### config.mk
export PLATFORM = ihp-sg13g2
export DESIGN_NAME = keypad_scanner
export DESIGN_NICKNAME = d
export VERILOG_FILES = /design/src/rtl/keypad_scanner.sv
export SDC_FILE = /design/constraint.sdc
export NUM_CORES = 1
export LEC_CHECK = 0
export BUFFER_PORTS_ARGS = -buffer_cell sg13g2_buf_2
export CAP_MARGIN = 20
export CORE_ASPECT_RATIO = 0.8
export CORE_MARGIN = 20
export CORE_UTILIZATION = 35
export DETAILED_ROUTE_END_ITERATION = 12
export PLACE_DENSITY = 0.6
export SYNTH_ARGS = -nofsm -noshare
export SYNTH_HDL_FRONTEND = slang
export SYNTH_SLANG_ARGS = --single-unit
export TNS_END_PERCENT = 30
### constraint.sdc
create_clock -name clk -period 1.39 [get_ports clk]
set_clock_uncertainty 0.1 [all_clocks]
set_input_delay 0.0695 -clock clk [delete_from_list [all_inputs] [get_ports clk]]
set_output_delay 0.0695 -clock clk [all_outputs]
set_load 0.005 [all_outputs]
### src/rtl/keypad_scanner.sv
// -----------------------------------------------------------------------------
// keypad_scanner
//
// Scans a 4x4 matrix keypad, debounces press and release, and hands the
// pressed key's 4-bit code to a downstream consumer over valid/ready.
//
// Ports:
//   clk        system clock, all logic on posedge
//   rst        asynchronous active-low reset
//   row[3:0]   keypad rows (1 = key in the driven column closed), async to clk
//   col[3:0]   one-hot active-high column drive
//   key_code   code of the accepted key
//   key_valid  key_code holds an unconsumed key
//   key_ready  consumer takes key_code at a posedge where key_valid=1
//   key_held   a debounced key is currently down
//   overflow   sticky: a key was dropped because key_valid was still pending
//
// Key map (row r, col c0..c3):
//   r0: 1 2 3 A   r1: 4 5 6 B   r2: 7 8 9 C   r3: * 0 # D
//   digits -> value, A..D -> 0xA..0xD, * -> 0xE, # -> 0xF
// -----------------------------------------------------------------------------
module keypad_scanner #(
  parameter int SCAN_DIV     = 16,   // cycles per column, >= 4
  parameter int DEBOUNCE_CNT = 1000  // stable cycles to accept press/release, >= 2
) (
  input  logic       clk,
  input  logic       rst,
  input  logic [3:0] row,
  output logic [3:0] col,
  output logic [3:0] key_code,
  output logic       key_valid,
  input  logic       key_ready,
  output logic       key_held,
  output logic       overflow
);

  localparam int DIV_W = (SCAN_DIV > 1) ? $clog2(SCAN_DIV) : 1;
  localparam int DEB_W = (DEBOUNCE_CNT > 1) ? $clog2(DEBOUNCE_CNT) : 1;
  localparam logic [DIV_W-1:0] DIV_LAST = DIV_W'(SCAN_DIV - 1);
  localparam logic [DEB_W-1:0] DEB_LAST = DEB_W'(DEBOUNCE_CNT - 1);

  typedef enum logic [1:0] {
    SCAN     = 2'd0,
    DEBOUNCE = 2'd1,
    HELD     = 2'd2,
    RELEASE  = 2'd3
  } state_t;

  state_t           state, state_next;
  logic [3:0]       row_meta, row_s;
  logic [3:0]       col_next;
  logic [DIV_W-1:0] div_cnt, div_cnt_next;
  logic [DEB_W-1:0] deb_cnt, deb_cnt_next;
  logic [1:0]       lat_row, lat_row_next;
  logic [1:0]       lat_col, lat_col_next;
  logic [3:0]       key_code_next;
  logic             key_valid_next;
  logic             key_held_next;
  logic             overflow_next;

  logic             publish;
  logic             single_row;
  logic [3:0]       lat_mask;
  logic [3:0]       col_rot;

  // Index of a one-hot nibble; only used when exactly one bit is set.
  function automatic logic [1:0] onehot_idx(input logic [3:0] v);
    case (v)
      4'b0010: onehot_idx = 2'd1;
      4'b0100: onehot_idx = 2'd2;
      4'b1000: onehot_idx = 2'd3;
      default: onehot_idx = 2'd0;
    endcase
  endfunction

  function automatic logic [3:0] key_lookup(input logic [1:0] r, input logic [1:0] c);
    case ({r, c})
      4'b00_00: key_lookup = 4'h1;
      4'b00_01: key_lookup = 4'h2;
      4'b00_10: key_lookup = 4'h3;
      4'b00_11: key_lookup = 4'hA;
      4'b01_00: key_lookup = 4'h4;
      4'b01_01: key_lookup = 4'h5;
      4'b01_10: key_lookup = 4'h6;
      4'b01_11: key_lookup = 4'hB;
      4'b10_00: key_lookup = 4'h7;
      4'b10_01: key_lookup = 4'h8;
      4'b10_10: key_lookup = 4'h9;
      4'b10_11: key_lookup = 4'hC;
      4'b11_00: key_lookup = 4'hE;  // *
      4'b11_01: key_lookup = 4'h0;
      4'b11_10: key_lookup = 4'hF;  // #
      default:  key_lookup = 4'hD;
    endcase
  endfunction

  assign single_row = (row_s == 4'b0001) || (row_s == 4'b0010) ||
                      (row_s == 4'b0100) || (row_s == 4'b1000);
  assign lat_mask   = 4'b0001 << lat_row;
  assign col_rot    = {col[2:0], col[3]};

  always_ff @(posedge clk or negedge rst) begin
    if (!rst) begin
      state     <= SCAN;
      row_meta  <= 4'b0000;
      row_s     <= 4'b0000;
      col       <= 4'b0001;
      div_cnt   <= '0;
      deb_cnt   <= '0;
      lat_row   <= 2'd0;
      lat_col   <= 2'd0;
      key_code  <= 4'h0;
      key_valid <= 1'b0;
      key_held  <= 1'b0;
      overflow  <= 1'b0;
    end else begin
      state     <= state_next;
      row_meta  <= row;
      row_s     <= row_meta;
      col       <= col_next;
      div_cnt   <= div_cnt_next;
      deb_cnt   <= deb_cnt_next;
      lat_row   <= lat_row_next;
      lat_col   <= lat_col_next;
      key_code  <= key_code_next;
      key_valid <= key_valid_next;
      key_held  <= key_held_next;
      overflow  <= overflow_next;
    end
  end

  always_comb begin
    state_next     = state;
    col_next       = col;
    div_cnt_next   = div_cnt;
    deb_cnt_next   = deb_cnt;
    lat_row_next   = lat_row;
    lat_col_next   = lat_col;
    key_held_next  = key_held;
    key_code_next  = key_code;
    key_valid_next = key_valid;
    overflow_next  = overflow;
    publish        = 1'b0;

    case (state)
      SCAN: begin
        if (div_cnt == DIV_LAST) begin
          div_cnt_next = '0;
          if (single_row) begin
            // Freeze the column and start confirming this key.
            lat_row_next = onehot_idx(row_s);
            lat_col_next = onehot_idx(col);
            deb_cnt_next = '0;
            state_next   = DEBOUNCE;
          end else begin
            col_next = col_rot;
          end
        end else begin
          div_cnt_next = div_cnt + DIV_W'(1);
        end
      end

      DEBOUNCE: begin
        if (row_s == lat_mask) begin
          if (deb_cnt == DEB_LAST) begin
            publish       = 1'b1;
            key_held_next = 1'b1;
            deb_cnt_next  = '0;
            state_next    = HELD;
          end else begin
            deb_cnt_next = deb_cnt + DEB_W'(1);
          end
        end else begin
          col_next     = col_rot;
          div_cnt_next = '0;
          deb_cnt_next = '0;
          state_next   = SCAN;
        end
      end

      HELD: begin
        // Anything but all-rows-open keeps us here; no second key is produced.
        if (row_s == 4'b0000) begin
          deb_cnt_next = '0;
          state_next   = RELEASE;
        end
      end

      default: begin  // RELEASE
        if (row_s == 4'b0000) begin
          if (deb_cnt == DEB_LAST) begin
            key_held_next = 1'b0;
            col_next      = col_rot;
            div_cnt_next  = '0;
            deb_cnt_next  = '0;
            state_next    = SCAN;
          end else begin
            deb_cnt_next = deb_cnt + DEB_W'(1);
          end
        end else begin
          deb_cnt_next = '0;
          state_next   = HELD;
        end
      end
    endcase

    // Consumer handshake, then a new key may overwrite it on the same edge.
    if (key_valid && key_ready) begin
      key_valid_next = 1'b0;
    end
    if (publish) begin
      if (!key_valid || key_ready) begin
        key_code_next  = key_lookup(lat_row, lat_col);
        key_valid_next = 1'b1;
      end else begin
        overflow_next = 1'b1;
      end
    end
  end

endmodule
# Yosys cells after proc, flatten, opt, wreduce, memory -nomap -nowiden
# Memories as Yosys holds them, arrays and structs flattened. A register that Yosys moved wholly into a read port is not among the register bits.
# Index checks and enable logic that the tools add are counted.
[word_totals]
input_bits = 7
word_cells = 98
regBits = 35
mem_bits_ro = 64
mem_count = 1
out_inout_bits = 11
[classes]
n_eq_ne = 20
n_addsub = 2
muxes = 39
shifts = 1
n_reduce_logical = 21
bitwise = 3
[memory_table]
columns = ["name", "words", "word_bits", "rd", "rd_clocked_by_memory_dff", "wr", "line", "source"]
rows = [
  ["(no name shown)", 16, 4, 1, 1, 0, "77", "case ({r, c})"],
]
[op_table]
columns = ["operator", "n"]
rows = [
  ["$mux W10", 6],
  ["$mux W4", 9],
  ["$pmux W10 S3", 1],
  ["$pmux W4 S3", 2],
  ["$pmux W2 S3", 3],
  ["$mux W2", 7],
  ["$eq A4 B4 Y1 const B", 3],
  ["$ne A2 B2 Y1 const B", 6],
  ["$add A10 B1 Y10 const B", 1],
  ["$eq A10 B10 Y1 const B", 1],
  ["$mux W1", 10],
  ["$eq A4 B2 Y1 const B", 2],
  ["$eq A4 B3 Y1 const B", 2],
  ["$reduce_and A4 Y1", 2],
  ["$reduce_and A3 Y1", 2],
  ["$reduce_and A6 Y1", 1],
  ["$reduce_bool A3 Y1", 2],
  ["$ne A5 B2 Y1 const B", 1],
  ["$reduce_and A5 Y1", 1],
  ["$add A4 B1 Y4 const B", 1],
  ["$eq A4 B1 Y1 const B", 1],
  ["$eq A4 B4 Y1", 1],
  ["$logic_not A4 Y1", 1],
  ["$logic_or A1 B1 Y1", 4],
  ["12 further kinds", 16],
]

# Logic depth before layout (Yosys ltp)
# Gate-level depths: netlist (run 1).
[logic_depth]
depth_word = 7
ltp_mapped = 9
ltp_nobuf = 6

# Worst setup path after synthesis (run 1)
# No wires, ideal clock.
[synth_path]
path_kind = "register to register"
startpoint = "register row_s[3]"
endpoint = "register key_code[2]"
n_path_buf = 2
synth_period_minus_slack_ns = 1.306
setup_time_ns = 0.117
setup_slack_ns = 0.084
arrival_ns = 1.090
stages_incl_launch_ff = 9
required_time_ns = 1.173
cell_sequence = "dfrbpq_1 -> or3_1 -> mux2_1 -> or3_1 -> buf_2 -> nand3b_1 -> buf_2 -> a221oi_1 -> a21o_1"
[synth_via]
elab_chain_len = 4
[synth_lines]
columns = ["item", "line", "source"]
rows = [
  ["start, declared", "50", "logic [3:0] row_meta, row_s;"],
  ["start signal, assigned", "119", "row_s <= row_meta;"],
  ["$eq A4 B4 Y1", "164", "if (row_s == lat_mask) begin"],
  ["$mux W1", "164", ""],
  ["$mux W1", "145", "case (state)"],
  ["$reduce_and A2 Y1 (no line)", "n/a", ""],
  ["end, declared", "30", "output logic [3:0] key_code,"],
]
# Every way passes these cells.
# A chain may end at the register's enable or synchronous reset.

# Final worst setup path (run 1)
[layout_path]
startpoint = "register row_s[3]"
endpoint = "register deb_cnt[5]"
[layout_via]
elab_chain_len = 6
word_cells_on_any_way = 15
classes_between = "eq/ne: 7; mux: 3; reduce/logical: 5"
[layout_lines]
columns = ["item", "line", "source"]
rows = [
  ["$eq A4 B1 Y1 / $eq A4 B2 Y1 (equally long branches)", "97", "assign single_row = (row_s == 4'b0001) || (row_s == 4'b0010) ||"],
  ["$logic_or A1 B1 Y1 (2 in series)", "97", ""],
  ["$logic_or A1 B1 Y1", "98", "(row_s == 4'b0100) || (row_s == 4'b1000);"],
  ["$ne A2 B2 Y1 (no line)", "n/a", ""],
  ["$reduce_and A3 Y1 (no line)", "n/a", ""],
  ["end signal, assigned", "122", "deb_cnt <= deb_cnt_next;"],
  ["end, declared", "53", "logic [DEB_W-1:0] deb_cnt, deb_cnt_next;"],
]
# Parallel ways exist; a longest one is shown, timed or not.

==> results_tabular.tex, run 1 <==
\begin{tabular}{lr}
\hline
Metric & Value \\
\hline
\multicolumn{2}{l}{\textbf{Run status}} \\
\quad Status & complete, no violations \\
\multicolumn{2}{l}{\textbf{Yosys}} \\
\quad Predominant post-synthesis flop cell & dfrbpq\_1 \\
\quad Fraction of synthesized area in multiplexers & about 5.8\% \\
\quad Area share of the leading cell type in the synthesized netlist & a little under three fifths \\
\quad Yosys top cell by area & dfrbpq\_1 \\
\quad Seq/Total Area, Yosys & a little under three fifths \\
\quad Number of register bits inferred by synthesis & 39 \\
\quad Post-synth net total & 194 \\
\quad Post-synthesis compound-gate area fraction & a little over an eighth \\
\quad Basic-gate share of the synthesized area counting and, or, nand and nor cells & around 18\% \\
\quad Synthesized instance count & between 150 and 200 \\
\quad Number of warnings issued by yosys & 1 \\
\quad Library cells used by synthesis & 33 \\
\quad Mapped cell area & 3450 µm² \\
\quad Synthesized area per cell & between 15 and 20 µm² \\
\quad Largest family of logic cells by synthesized area & simple AND/OR/NAND/NOR gates \\
\quad Cell types with the largest area share after synthesis & dfrbpq\_1 55\%, o21ai\_1 6.3\%, mux2\_1 5.8\% \\
\quad Synthesized-area fraction occupied by xor and xnor cells & under 10\% \\
\multicolumn{2}{l}{\textbf{CTS}} \\
\quad Number of H-tree levels & 3 \\
\quad CTS buffer count & 9 \\
\quad Number of clock sinks & 39 \\
\quad CTS tree & done \\
\quad Largest buffer count on any clock path & 2 \\
\quad Cell at the root of the clock tree & buf\_4 \\
\quad Clock latency reported for the late side of the worst-skew pair & about 0.23 ns \\
\quad CTS clk-pin slew, worst paths & around 0.04 ns \\
\multicolumn{2}{l}{\textbf{Timing}} \\
\quad Number of max-fanout violations in the final report & 0 \\
\quad Final hold viol count & 0 \\
\quad Final worst path period share & 94.9\% \\
\quad Final slew viol count & 0 \\
\quad Setup repair after global routing missed its margin & false \\
\quad Max Clock Freq & 0.758 GHz \\
\quad Max-Slew Margin vs Limit & between 90 and 100\% \\
\quad Worst slew pin tran & roughly 0.23 ns \\
\quad Final setup viols & 0 \\
\quad Post-layout minimum cycle time & about 1.3 ns \\
\multicolumn{2}{l}{\textbf{Drt}} \\
\quad Residual DRC & 0 \\
\quad Max Used Layer & Metal4 \\
\quad Count of antenna-violating nets left after detailed routing & 0 \\
\quad Average wire per standard cell & roughly 21 µm \\
\quad Aggregate routed wire length & 5.28 mm \\
\quad Number of DRC markers in iteration 0 & 37 \\
\quad Metal4 wire length & approximately 36 µm \\
\quad Ratio of routed vias to standard cells & just under 6 \\
\quad Via count & between 1000 and 1500 \\
\quad Routed length on Metal3 & around 2.5 mm \\
\quad Length of routed wiring on Metal2 & between 2 and 3 mm \\
\quad Number of iterations in the first detailed-routing pass & 4 \\
\multicolumn{2}{l}{\textbf{Cells and area}} \\
\quad Final Util & approximately 44\% \\
\quad Highest-count cells in the layout ignoring fill and taps & 36 x dfrbpq\_1, 30 x buf\_1, 24 x o21ai\_1 \\
\quad Fill cells & around 560 \\
\quad Fraction of final layout cells with drive strength greater than 1 & around 17\% \\
\quad Most frequent standard cell in the layout excluding fill and tap cells & dfrbpq\_1 \\
\quad \# diodes & 0 \\
\quad Non-filler cells, final & about 250 \\
\quad Synthesis-to-layout area growth & 17.1\% \\
\quad Final Net Count & between 200 and 300 \\
\multicolumn{2}{l}{\textbf{Die}} \\
\quad Horizontal die dimension & about 150 µm \\
\quad Site Rows & 22 \\
\quad Tapcell count & 0 \\
\quad Total Die Area & between 15000 and 20000 µm² \\
\quad Floorplan core area & just over 9000 µm² \\
\quad I/O pin total & 18 \\
\quad Die Y-Extent & approximately 130 µm \\
\quad Starting utilization of the core area & 37.6\% \\
\multicolumn{2}{l}{\textbf{Global route}} \\
\quad Maximum number of pins on one net before global-route repair & 9 \\
\quad GRT Overall Usage & around 4.1\% \\
\quad Antenna violations before repair & 0 \\
\quad First-pass GRT wire length & 8.63 mm \\
\quad Remaining Overflow, GRT & 0 \\
\quad Number of global-route vias before repair & about 1500 \\
\multicolumn{2}{l}{\textbf{Placement}} \\
\quad Number of buffer cells added on primary ports & 17 \\
\quad Gp weighted congestion & 0.476 \\
\quad Placed Instances & about 230 \\
\quad Post-DP HPWL & about 3.9 mm \\
\multicolumn{2}{l}{\textbf{Critical path}} \\
\quad CP Data Arrival Time & about 1.3 ns \\
\quad Critical path class & flip-flop to flip-flop \\
\quad Worst setup EP type & flip-flop \\
\quad CP peak stage delay & $\sim$0.21 ns \\
\quad Worst-path maximum fanout & 7 \\
\quad Worst path required time & roughly 1.4 ns \\
\quad Cells traversed along the worst timing path & buf\_1 -> xnor2\_1 -> nor3\_1 -> or2\_1 -> a221oi\_1 -> buf\_2 -> a21oi\_1 -> o21ai\_1 \\
\quad Crit start category & flip-flop \\
\quad Cell with the biggest individual delay on the critical path & dfrbpq\_2 \\
\multicolumn{2}{l}{\textbf{Flow run}} \\
\quad Maxcap violations & 0 \\
\multicolumn{2}{l}{\textbf{Power}} \\
\quad Worst vdd ir & roughly 15 mV \\
\quad Areal power density over the cells & $\sim$670 nW/µm² \\
\quad Leakage & about 0.34 µW \\
\multicolumn{2}{l}{\textbf{Hold path}} \\
\quad Hold Path Class & flip-flop to flip-flop \\
\hline
\end{tabular}
==> where the power goes <==
group / switching (µW) / internal, µW
clock network: 245 / 239
registers: 92.5 / 1710
logic: 212 / 228
==> repair_timing <==
item / CTS / global route
hold endpoints to repair: 8 / 0
resized for setup: 1 / 9
endpoints found under the setup margin: 7 / 23
pin swaps: 0 / 4
hold buffers: 6 / 0
setup buffers: 0 / 4
==> final cells by class <==
type / instances / area (µm²) / share of cell area (%)
multi-input combinational: 131 / 1420 / 35.2
inverter: 11 / 59.9 / 1.48
clock inverter: 1 / 5.44 / 0.135
clock buffer: 9 / 131 / 3.23
sequential: 39 / 1920 / 47.4
timing repair buffer: 57 / 506 / 12.5
==> registers in the layout, indices dropped and copies added (netlist names) <==
name	cells
key_valid	1
key_held	1
deb_cnt	10
row_meta	4
overflow	1
lat_row	2
col	4
div_cnt	4
row_s	4
state	2
key_code	4
lat_col	2
==> synth_stat cells, types with 2 or more instances <==
cell       n
nor2_1     3
nor2b_1    3
inv_1     11
nor3_1     5
a21o_1     5
buf_1      2
nand3_1    3
xnor2_1    7
nand2b_1   6
a22oi_1    4
a21oi_1   11
o21ai_1   24
or2_1      4
or3_1      2
xor2_1     2
nand4_1    4
and2_1     3
dfrbpq_1  39
buf_2      3
nand2_1   17
nor4_1     2
a221oi_1   2
nand3b_1   5
mux2_1    11
==> logic make-up after synthesis <==
kind of cell    after synthesis
xor+xnor                      9
buf+inv                      17
mux                          11
compound gates               47
flops                        39
simple gates                 64
==> worst paths after layout <==
kind	depth (start not counted)	slack (ns)	from	to
setup / recovery	8	0.07	row_s[3]$_DFF_PN0_	deb_cnt[5]$_DFFE_PN0P_
hold / removal	0	0.1	row_meta[3]$_DFF_PN0_	row_s[3]$_DFF_PN0_
setup reg to reg	8	0.07	row_s[3]$_DFF_PN0_	deb_cnt[5]$_DFFE_PN0P_
hold reg to reg	0	0.1	row_meta[3]$_DFF_PN0_	row_s[3]$_DFF_PN0_
max in group asynchronous	3	0.54	rst	deb_cnt[8]$_DFFE_PN0P_
min in group asynchronous	2	0.34	rst	div_cnt[0]$_DFFE_PN0P_
==> worst max-delay path, delay by kind of cell (launching register included) <==
kind | cells | cell delay [ns]
and+or+nand+nor | 2 | 0.20
xor gates and xnor gates | 1 | 0.09
buffers and inverters | 2 | 0.27
DFF | 1 | 0.21
AOI/OAI and AO/OA | 3 | 0.34
==> metal layers <==
| layer | vias up | GRT usage, % |
|---|---|---|
| Metal5 | - | 0 |
| Metal4 | 0 | 0 |
| Metal3 | 6 | 7.03 |
| Metal2 | 641 | 9.47 |
| Metal1 | 806 | - |
==> through the flow <==
| step | power, µW | hold slack (ns) | setup slack [ns] | TNS [ns] | area, µm² |
|---|---|---|---|---|---|
| 2_1_floorplan | 2080 | 0.00173 | 0.0836 | 0 | 3450 |
| 3_3_place_gp | 2230 | 0.0605 | -0.00595 | -0.0128 | 3760 |
| 3_5_place_dp | 2240 | 0.0608 | -0.0243 | -0.121 | 3760 |
| 4_1_cts | 2740 | 0.0962 | 0.00530 | 0 | 3990 |
| 5_1_grt | 2850 | 0.0977 | 0.00169 | 0 | 4040 |
| 6_report | 2720 | 0.0955 | 0.0713 | 0 | 4040 |
Note: power is estimated with default switching activity, not from simulation.
==> run 2, diff against run 1 <==
--- a/config.mk
+++ b/config.mk
@@ -6,12 +6,11 @@
 export NUM_CORES = 1
 export LEC_CHECK = 0
 export BUFFER_PORTS_ARGS = -buffer_cell sg13g2_buf_2
-export CAP_MARGIN = 20
 export CORE_ASPECT_RATIO = 0.8
 export CORE_MARGIN = 20
 export CORE_UTILIZATION = 35
 export DETAILED_ROUTE_END_ITERATION = 12
-export PLACE_DENSITY = 0.6
+export PLACE_DENSITY_LB_ADDON = 0.15
 export SYNTH_ARGS = -nofsm -noshare
 export SYNTH_HDL_FRONTEND = slang
 export SYNTH_SLANG_ARGS = --single-unit
==> run 2 against run 1 <==
- worst setup slack worse by 0.011 ns
- register-to-register slack about the same
- final area up 0.67%
- fmax down 0.83%
- critical path depth down 1
- first-iteration DRC count rose to 2.5 times the previous value
- global-route usage about the same
- count of clock-buffer cells in the layout unchanged
- hold slack worse by 0.00099 ns
- via count up 2.2%
- critical path type unchanged
- largest power group unchanged
==> results_tabular.tex, run 2 (synthesis gave the netlist of run 1 again) <==
\begin{tabular}{lr}
\hline
Metric & Value \\
\hline
\multicolumn{2}{l}{\textbf{Run status}} \\
\quad Status & complete, no violations \\
\multicolumn{2}{l}{\textbf{Die}} \\
\quad Total Die Area & 19400 µm² (unchanged) \\
\quad I/O pin total & 18 (unchanged) \\
\quad Horizontal die dimension & 151 µm (unchanged) \\
\quad Tapcell count & 0 (unchanged) \\
\quad Site Rows & 22 (unchanged) \\
\quad Starting utilization of the core area & 37.6\% (unchanged) \\
\quad Floorplan core area & 9180 µm² (unchanged) \\
\quad Die Y-Extent & 129 µm (unchanged) \\
\multicolumn{2}{l}{\textbf{Drt}} \\
\quad Average wire per standard cell & 22.8 µm (+7.3\%) \\
\quad Metal4 wire length & 110 µm (+210\%) \\
\quad Residual DRC & 0 (unchanged) \\
\quad Aggregate routed wire length & 5.57 mm (+5.5\%) \\
\quad Via count & 1485 (+2.2\%) \\
\quad Ratio of routed vias to standard cells & 6.09 (+3.9\%) \\
\quad Max Used Layer & Metal4 \\
\quad Length of routed wiring on Metal2 & 2.93 mm (+8.1\%) \\
\quad Routed length on Metal3 & 2.53 mm (unchanged) \\
\quad Count of antenna-violating nets left after detailed routing & 0 (unchanged) \\
\quad Number of iterations in the first detailed-routing pass & 4 (unchanged) \\
\quad Number of DRC markers in iteration 0 & 94 (+150\%) \\
\multicolumn{2}{l}{\textbf{Critical path}} \\
\quad Crit Reg-Reg Endpoint & key\_code[1]\$\_DFFE\_PN0P\_ \\
\quad Worst setup EP type & flip-flop \\
\quad Worst path required time & 1.40 ns (about the same) \\
\quad Worst-path maximum fanout & 7 (unchanged) \\
\quad Critical path class & flip-flop to flip-flop \\
\quad Crit start category & flip-flop \\
\quad CP Data Arrival Time & 1.34 ns (+0.02 ns) \\
\quad Start point of the critical path & row\_s[3]\$\_DFF\_PN0\_ \\
\quad Crit path to & key\_code[1]\$\_DFFE\_PN0P\_ \\
\quad Depth of the worst register-to-register path & 7 (-1) \\
\quad Worst reg2reg path startpoint & row\_s[3]\$\_DFF\_PN0\_ \\
\quad Worst reg-to-reg setup slack & 0.06 ns (about the same) \\
\multicolumn{2}{l}{\textbf{Cells and area}} \\
\quad Non-filler cells, final & 244 (-1.6\%) \\
\quad Final Util & 44.3\% (+0.30 points) \\
\quad Fraction of final layout cells with drive strength greater than 1 & 21.3\% (+4.4 points) \\
\quad Synthesis-to-layout area growth & 17.9\% \\
\quad \# diodes & 0 (unchanged) \\
\quad Footprint of the flip-flops and latches & 1930 µm² (+0.47\%) \\
\quad Highest-count cells in the layout ignoring fill and taps & 31 x dfrbpq\_1, 24 x o21ai\_1, 23 x buf\_1 \\
\quad Final Net Count & 252 (-1.6\%) \\
\quad Most frequent standard cell in the layout excluding fill and tap cells & dfrbpq\_1 \\
\quad Register bank with the most flops & deb\_cnt \\
\quad Flip-flop count of the largest register after layout & 10 (unchanged) \\
\quad Fill cells & 561 (+1.1\%) \\
\quad Total area of multi-input combinational cells & 1440 µm² (+1.1\%) \\
\quad Final design instance area without fill & 4070 µm² (+0.67\%) \\
\multicolumn{2}{l}{\textbf{Power}} \\
\quad Reg power frac & 66.3\% (+0.2 points) \\
\quad Fraction of power consumed by the clock network & 17.3\% (-0.5 points) \\
\quad Worst vdd ir & 3.95 mV (-75\%) \\
\quad Combinational group share of total power & 16.3\% (about the same) \\
\quad Leakage & 0.340 µW (-0.34\%) \\
\quad Internal Pwr Total & 2180 µW (+0.25\%) \\
\quad Areal power density over the cells & 669 nW/µm² (-0.84\%) \\
\quad Switching portion of total power & 19.8\% (-0.34 points) \\
\quad Psw & 539 µW (-1.9\%) \\
\multicolumn{2}{l}{\textbf{CTS}} \\
\quad Largest buffer count on any clock path & 2 (unchanged) \\
\quad Clock latency reported for the late side of the worst-skew pair & 0.23 ns (about the same) \\
\quad Number of H-tree levels & 3 (unchanged) \\
\quad Cell at the root of the clock tree & buf\_4 \\
\quad Number of clock sinks & 39 (unchanged) \\
\quad CTS tree & done \\
\quad CTS clk-pin slew, worst paths & 0.04 ns (about the same) \\
\quad CTS buffer count & 9 (unchanged) \\
\multicolumn{2}{l}{\textbf{Timing}} \\
\quad Max Clock Freq & 0.752 GHz (-0.83\%) \\
\quad Post-layout minimum cycle time & 1.33 ns (+0.0110 ns) \\
\quad Final slew viol count & 0 (unchanged) \\
\quad Setup repair after global routing missed its margin & true \\
\quad Final setup viols & 0 (unchanged) \\
\quad Worst slew pin tran & 0.231 ns (+0.00173 ns) \\
\quad Worst hold slack across all endpoints & 0.0945 ns (-0.000988 ns) \\
\quad Final hold viol count & 0 (unchanged) \\
\quad Max-Slew Margin vs Limit & 90.8\% (about the same) \\
\quad Number of max-fanout violations in the final report & 0 (unchanged) \\
\quad TNS Setup & 0 ns (unchanged) \\
\quad Final worst path period share & 95.7\% (+0.79 points) \\
\multicolumn{2}{l}{\textbf{Global route}} \\
\quad Maximum number of pins on one net before global-route repair & 9 (unchanged) \\
\quad Antenna violations before repair & 0 (unchanged) \\
\quad GRT Overall Usage & 4.08\% (+0.021 points) \\
\quad First-pass GRT wire length & 8.67 mm (+0.42\%) \\
\quad Remaining Overflow, GRT & 0 (unchanged) \\
\quad Number of global-route vias before repair & 1539 (+0.59\%) \\
\multicolumn{2}{l}{\textbf{Placement}} \\
\quad Placed Instances & 223 (-2.2\%) \\
\quad Gp weighted congestion & 0.470 (-1.3\%) \\
\quad Number of buffer cells added on primary ports & 17 (unchanged) \\
\quad Placed standard-cell area & 3730 µm² (-0.68\%) \\
\quad Post-DP HPWL & 4.19 mm (+6.2\%) \\
\multicolumn{2}{l}{\textbf{Hold path}} \\
\quad Hold Path Class & flip-flop to flip-flop \\
\multicolumn{2}{l}{\textbf{Flow run}} \\
\quad Maxcap violations & 0 (unchanged) \\
\hline
\end{tabular}
-- run 2: cell types whose count changed in the layout (fill, tap and decap cells not counted) --
cell,before,now
buf_1,30,23
dfrbpq_1,36,31
dfrbpq_2,3,8
a21oi_1,11,9
a21oi_2,1,3
buf_4,9,11
buf_8,0,1
nor3_1,5,4
nor3_2,0,1
or3_1,1,2
or3_2,1,0
-- run 2: power by group through the flow --
| stage | Clock [µW] | Sequential [µW] | Combinational (µW) |
|---|---|---|---|
| global route | 529 | 1820 | 499 |
| detailed placement | 0 | 1820 | 420 |
| floorplan | 0 | 1810 | 278 |
| CTS | 488 | 1800 | 437 |
| finish | 472 | 1800 | 444 |
| global placement | 0 | 1810 | 411 |
-- run 2: worst min path at each step --
stage	startpoint	to	slack, ns	depth (start not counted)
2_1_floorplan	row[0]	row_meta[0]$_DFF_PN0_	0.002	0
3_3_place_gp	row[3]	row_meta[3]$_DFF_PN0_	0.06	1
3_5_place_dp	row[1]	row_meta[1]$_DFF_PN0_	0.06	1
4_1_cts	row_meta[2]$_DFF_PN0_	row_s[2]$_DFF_PN0_	0.09	0
5_1_grt	row_meta[0]$_DFF_PN0_	row_s[0]$_DFF_PN0_	0.1	0
6_report	row_meta[2]$_DFF_PN0_	row_s[2]$_DFF_PN0_	0.09	0
-- run 2: routing by layer --
layer / up-vias / track usage [%]
Metal3: 24 / 6.57
Metal1: 801 / -
Metal4: 0 / 0
Metal5: - / 0
Metal2: 660 / 10.2
-- run 2: area by class of cell --
type	instances	share of cell area (%)
sequential	39	47.3
multi-input combinational	131	35.4
timing repair buffer	53	12.5
clock buffer	9	3.21
inverter	11	1.47
clock inverter	1	0.134
-- run 2: per-stage QoR --
stage / setup WS (ns) / total power (µW)
global placement: 0.0330 / 2220
global route: -0.0630 / 2840
CTS: 0.00411 / 2730
finish: 0.0603 / 2720
floorplan: 0.0836 / 2080
detailed placement: -0.00585 / 2240
-- run 2: timing repair --
action	in CTS	in global routing
pin swaps	0	7
setup buffers	0	5
hold endpoints to repair	10	0
hold buffers	6	0
gates resized for setup	1	16
setup endpoints to repair	4	18
-- run 2: worst max-delay path: stages, from the launching register on --
cell      delay [ns]
dfrbpq_2        0.22
or3_1           0.16
mux2_1          0.12
or3_1           0.17
buf_1           0.08
nand3b_1        0.12
buf_2           0.12
mux2_1          0.13
==> run 3, diff against run 2 <==
--- a/config.mk
+++ b/config.mk
@@ -11,6 +11,7 @@
 export CORE_UTILIZATION = 35
 export DETAILED_ROUTE_END_ITERATION = 12
 export PLACE_DENSITY_LB_ADDON = 0.15
+export REMOVE_ABC_BUFFERS = 1
 export SYNTH_ARGS = -nofsm -noshare
 export SYNTH_HDL_FRONTEND = slang
 export SYNTH_SLANG_ARGS = --single-unit
==> run 3 against run 2 <==
- critical path depth increased by 2
- final cell count is 3.3% higher
- fmax fell by 1.7%
- register-to-register slack got worse by 0.02 ns
- die area stayed put
- first-iteration DRC count decreased by 32%
- flip-flop and latch count did not move
- final area grew 3.0%
- highest routed layer unchanged
==> results_tabular.tex, run 3 (synthesis gave the netlist of run 1 again) <==
\begin{tabular}{lr}
\hline
Metric & Value \\
\hline
\multicolumn{2}{l}{\textbf{Run status}} \\
\quad Status & complete, no violations \\
\multicolumn{2}{l}{\textbf{Timing}} \\
\quad Number of max-fanout violations in the final report & 0 (unchanged) \\
\quad Worst hold slack across all endpoints & 0.0927 ns (-0.00178 ns) \\
\quad Final slew viol count & 0 (unchanged) \\
\quad Final worst path period share & 97.3\% (+1.6 points) \\
\quad Post-layout minimum cycle time & 1.35 ns (+0.0227 ns) \\
\quad Max-Slew Margin vs Limit & 89.5\% (-1.3 points) \\
\quad Final setup viols & 0 (unchanged) \\
\quad Worst slew pin tran & 0.263 ns (+0.0316 ns) \\
\quad Final hold viol count & 0 (unchanged) \\
\quad TNS Setup & 0 ns (unchanged) \\
\quad Worst setup slack after layout & 0.0376 ns (-0.0227 ns) \\
\quad Max Clock Freq & 0.739 GHz (-1.7\%) \\
\quad Setup repair after global routing missed its margin & true \\
\multicolumn{2}{l}{\textbf{Placement}} \\
\quad Number of buffer cells added on primary ports & 17 (unchanged) \\
\quad Post-DP HPWL & 4.30 mm (+2.6\%) \\
\quad Place WS & -0.0350 ns (-0.0291 ns) \\
\quad Gp weighted congestion & 0.473 (+0.68\%) \\
\multicolumn{2}{l}{\textbf{Cells and area}} \\
\quad Highest-count cells in the layout ignoring fill and taps & 36 x dfrbpq\_1, 26 x buf\_1, 24 x o21ai\_1 \\
\quad Final Net Count & 260 (+3.2\%) \\
\quad Fraction of final layout cells with drive strength greater than 1 & 21.4\% (+0.12 points) \\
\quad \# diodes & 0 (unchanged) \\
\quad Total area of multi-input combinational cells & 1450 µm² (+1.0\%) \\
\quad Fill cells & 535 (-4.6\%) \\
\quad Flip-flop count of the largest register after layout & 10 (unchanged) \\
\quad Footprint of the flip-flops and latches & 1920 µm² (-0.47\%) \\
\quad Register bank with the most flops & deb\_cnt \\
\quad Synthesis-to-layout area growth & 21.5\% \\
\quad Most frequent standard cell in the layout excluding fill and tap cells & dfrbpq\_1 \\
\multicolumn{2}{l}{\textbf{Hold path}} \\
\quad Hold Path Class & flip-flop to flip-flop \\
\quad Cell depth of the worst min-delay path & 0 (unchanged) \\
\quad Source of the worst hold timing path & row\_meta[0]\$\_DFF\_PN0\_ \\
\quad Hold Path Sink & row\_s[0]\$\_DFF\_PN0\_ \\
\multicolumn{2}{l}{\textbf{Critical path}} \\
\quad Crit start category & flip-flop \\
\quad Cell with the biggest individual delay on the critical path & a221oi\_1 \\
\quad CP Data Arrival Time & 1.35 ns (about the same) \\
\quad CP peak stage delay & 0.21 ns (about the same) \\
\quad Worst path required time & 1.39 ns (about the same) \\
\quad Depth of the worst register-to-register path & 9 (+2) \\
\quad Critical path class & flip-flop to flip-flop \\
\quad Crit Reg-Reg Endpoint & deb\_cnt[1]\$\_DFFE\_PN0P\_ \\
\quad Worst-path maximum fanout & 4 (-3) \\
\quad Cells traversed along the worst timing path & buf\_8 -> xnor2\_1 -> nor3\_2 -> or2\_1 -> a221oi\_1 -> buf\_1 -> buf\_1 -> o21ai\_1 -> o21ai\_1 \\
\quad Worst reg-to-reg setup slack & 0.04 ns (-0.02 ns) \\
\quad Worst reg2reg path startpoint & row\_s[1]\$\_DFF\_PN0\_ \\
\quad Worst setup EP type & flip-flop \\
\multicolumn{2}{l}{\textbf{Drt}} \\
\quad Average wire per standard cell & 22.9 µm (+0.37\%) \\
\quad Residual DRC & 0 (unchanged) \\
\quad Ratio of routed vias to standard cells & 6.10 (+0.15\%) \\
\quad Via count & 1536 (+3.4\%) \\
\quad Number of DRC markers in iteration 0 & 64 (-32\%) \\
\quad Number of iterations in the first detailed-routing pass & 4 (unchanged) \\
\quad Aggregate routed wire length & 5.78 mm (+3.7\%) \\
\quad Count of antenna-violating nets left after detailed routing & 0 (unchanged) \\
\multicolumn{2}{l}{\textbf{Die}} \\
\quad Tapcell count & 0 (unchanged) \\
\quad Site Rows & 22 (unchanged) \\
\quad I/O pin total & 18 (unchanged) \\
\quad Floorplan core area & 9180 µm² (unchanged) \\
\quad Die Y-Extent & 129 µm (unchanged) \\
\quad Starting utilization of the core area & 37.6\% (unchanged) \\
\quad Horizontal die dimension & 151 µm (unchanged) \\
\quad Total Die Area & 19400 µm² (unchanged) \\
\multicolumn{2}{l}{\textbf{Power}} \\
\quad Worst vdd ir & 5.13 mV (+30\%) \\
\quad Areal power density over the cells & 661 nW/µm² (-1.2\%) \\
\quad Leakage & 0.339 µW (-0.21\%) \\
\quad Total power of the final layout & 2770 µW (+1.8\%) \\
\multicolumn{2}{l}{\textbf{Global route}} \\
\quad Maximum number of pins on one net before global-route repair & 9 (unchanged) \\
\quad First-pass GRT wire length & 9.11 mm (+5.1\%) \\
\quad GRT Overall Usage & 4.33\% (+0.25 points) \\
\quad Remaining Overflow, GRT & 0 (unchanged) \\
\quad Antenna violations before repair & 0 (unchanged) \\
\quad Number of global-route vias before repair & 1603 (+4.2\%) \\
\multicolumn{2}{l}{\textbf{CTS}} \\
\quad CTS clk-pin slew, worst paths & 0.04 ns (about the same) \\
\quad Clock latency reported for the late side of the worst-skew pair & 0.23 ns (about the same) \\
\quad Number of clock sinks & 39 (unchanged) \\
\quad Cell at the root of the clock tree & buf\_4 \\
\quad CTS buffer count & 9 (unchanged) \\
\quad Largest buffer count on any clock path & 2 (unchanged) \\
\quad CTS tree & done \\
\quad Number of H-tree levels & 3 (unchanged) \\
\multicolumn{2}{l}{\textbf{Flow run}} \\
\quad Maxcap violations & 0 (unchanged) \\
\hline
\end{tabular}
run 3: cell count changes in the layout (fill, tap and decap cells not counted), sizes merged:
cell	before	now
buf	56	64
run 3: timing repair:
item,4_1_cts,5_1_grt
gates resized for setup,1,19
pin swaps,2,11
hold buffers,6,0
cloned,0,0
endpoints found under the setup margin,9,25
endpoints found under the hold margin,8,0
setup buffers,2,7
run 3: per-layer routing:
layer | track usage, % | routed length [µm] | part of all wire (%) | up-vias
Metal5 | 0 | 0 | 0 | -
Metal2 | 9.88 | 2910 | 50 | 694
Metal4 | 0 | 123 | 2.1 | 0
Metal1 | - | - | - | 820
Metal3 | 7.66 | 2750 | 48 | 22
run 3: worst max path at each step:
stage | cells past startpoint | startpoint | to | slack, ns
6_report | 9 | row_s[1]$_DFF_PN0_ | deb_cnt[1]$_DFFE_PN0P_ | 0.04
3_5_place_dp | 7 | row_s[3]$_DFF_PN0_ | deb_cnt[8]$_DFFE_PN0P_ | -0.03
3_3_place_gp | 7 | row_s[3]$_DFF_PN0_ | deb_cnt[1]$_DFFE_PN0P_ | -0.006
5_1_grt | 9 | row_s[1]$_DFF_PN0_ | deb_cnt[1]$_DFFE_PN0P_ | -0.03
4_1_cts | 7 | row_s[3]$_DFF_PN0_ | col[0]$_DFFE_PN1P_ | 0.004
2_1_floorplan | 6 | row_s[3]$_DFF_PN0_ | deb_cnt[7]$_DFFE_PN0P_ | 0.003
run 3: worst max-delay path, delay by kind of cell (launching register included):
| kind | cells | cell delay [ns] |
|---|---|---|
| xor+xnor | 1 | 0.12 |
| compound gates | 3 | 0.33 |
| buf+inv | 3 | 0.29 |
| simple gates | 2 | 0.19 |
| flops | 1 | 0.20 |
run 3: stage by stage:
stage                     util (%)  std cells  cell area (µm²)
final                         45.6        252             4190
after global routing          45.6        252             4190
after CTS                     43.7        245             4010
after detailed placement      40.9        227             3750
after global placement        40.9        227             3750
after floorplan                  -        181             3380
run 3: layout make-up:
| cell class | count | area share [%] |
|---|---|---|
| Clock buffer | 9 | 3.12 |
| Timing Repair Buffer | 61 | 14.9 |
| Sequential cell | 39 | 45.7 |
| Inverter | 11 | 1.43 |
| Multi-Input combinational cell | 131 | 34.7 |
| Clock inverter | 1 | 0.130 |
run 3: report_power, final:
| part | internal, µW | total (µW) | switching, µW |
|---|---|---|---|
| clock network | 239 | 485 | 246 |
| logic | 244 | 482 | 237 |
| registers | 1710 | 1800 | 93.1 |
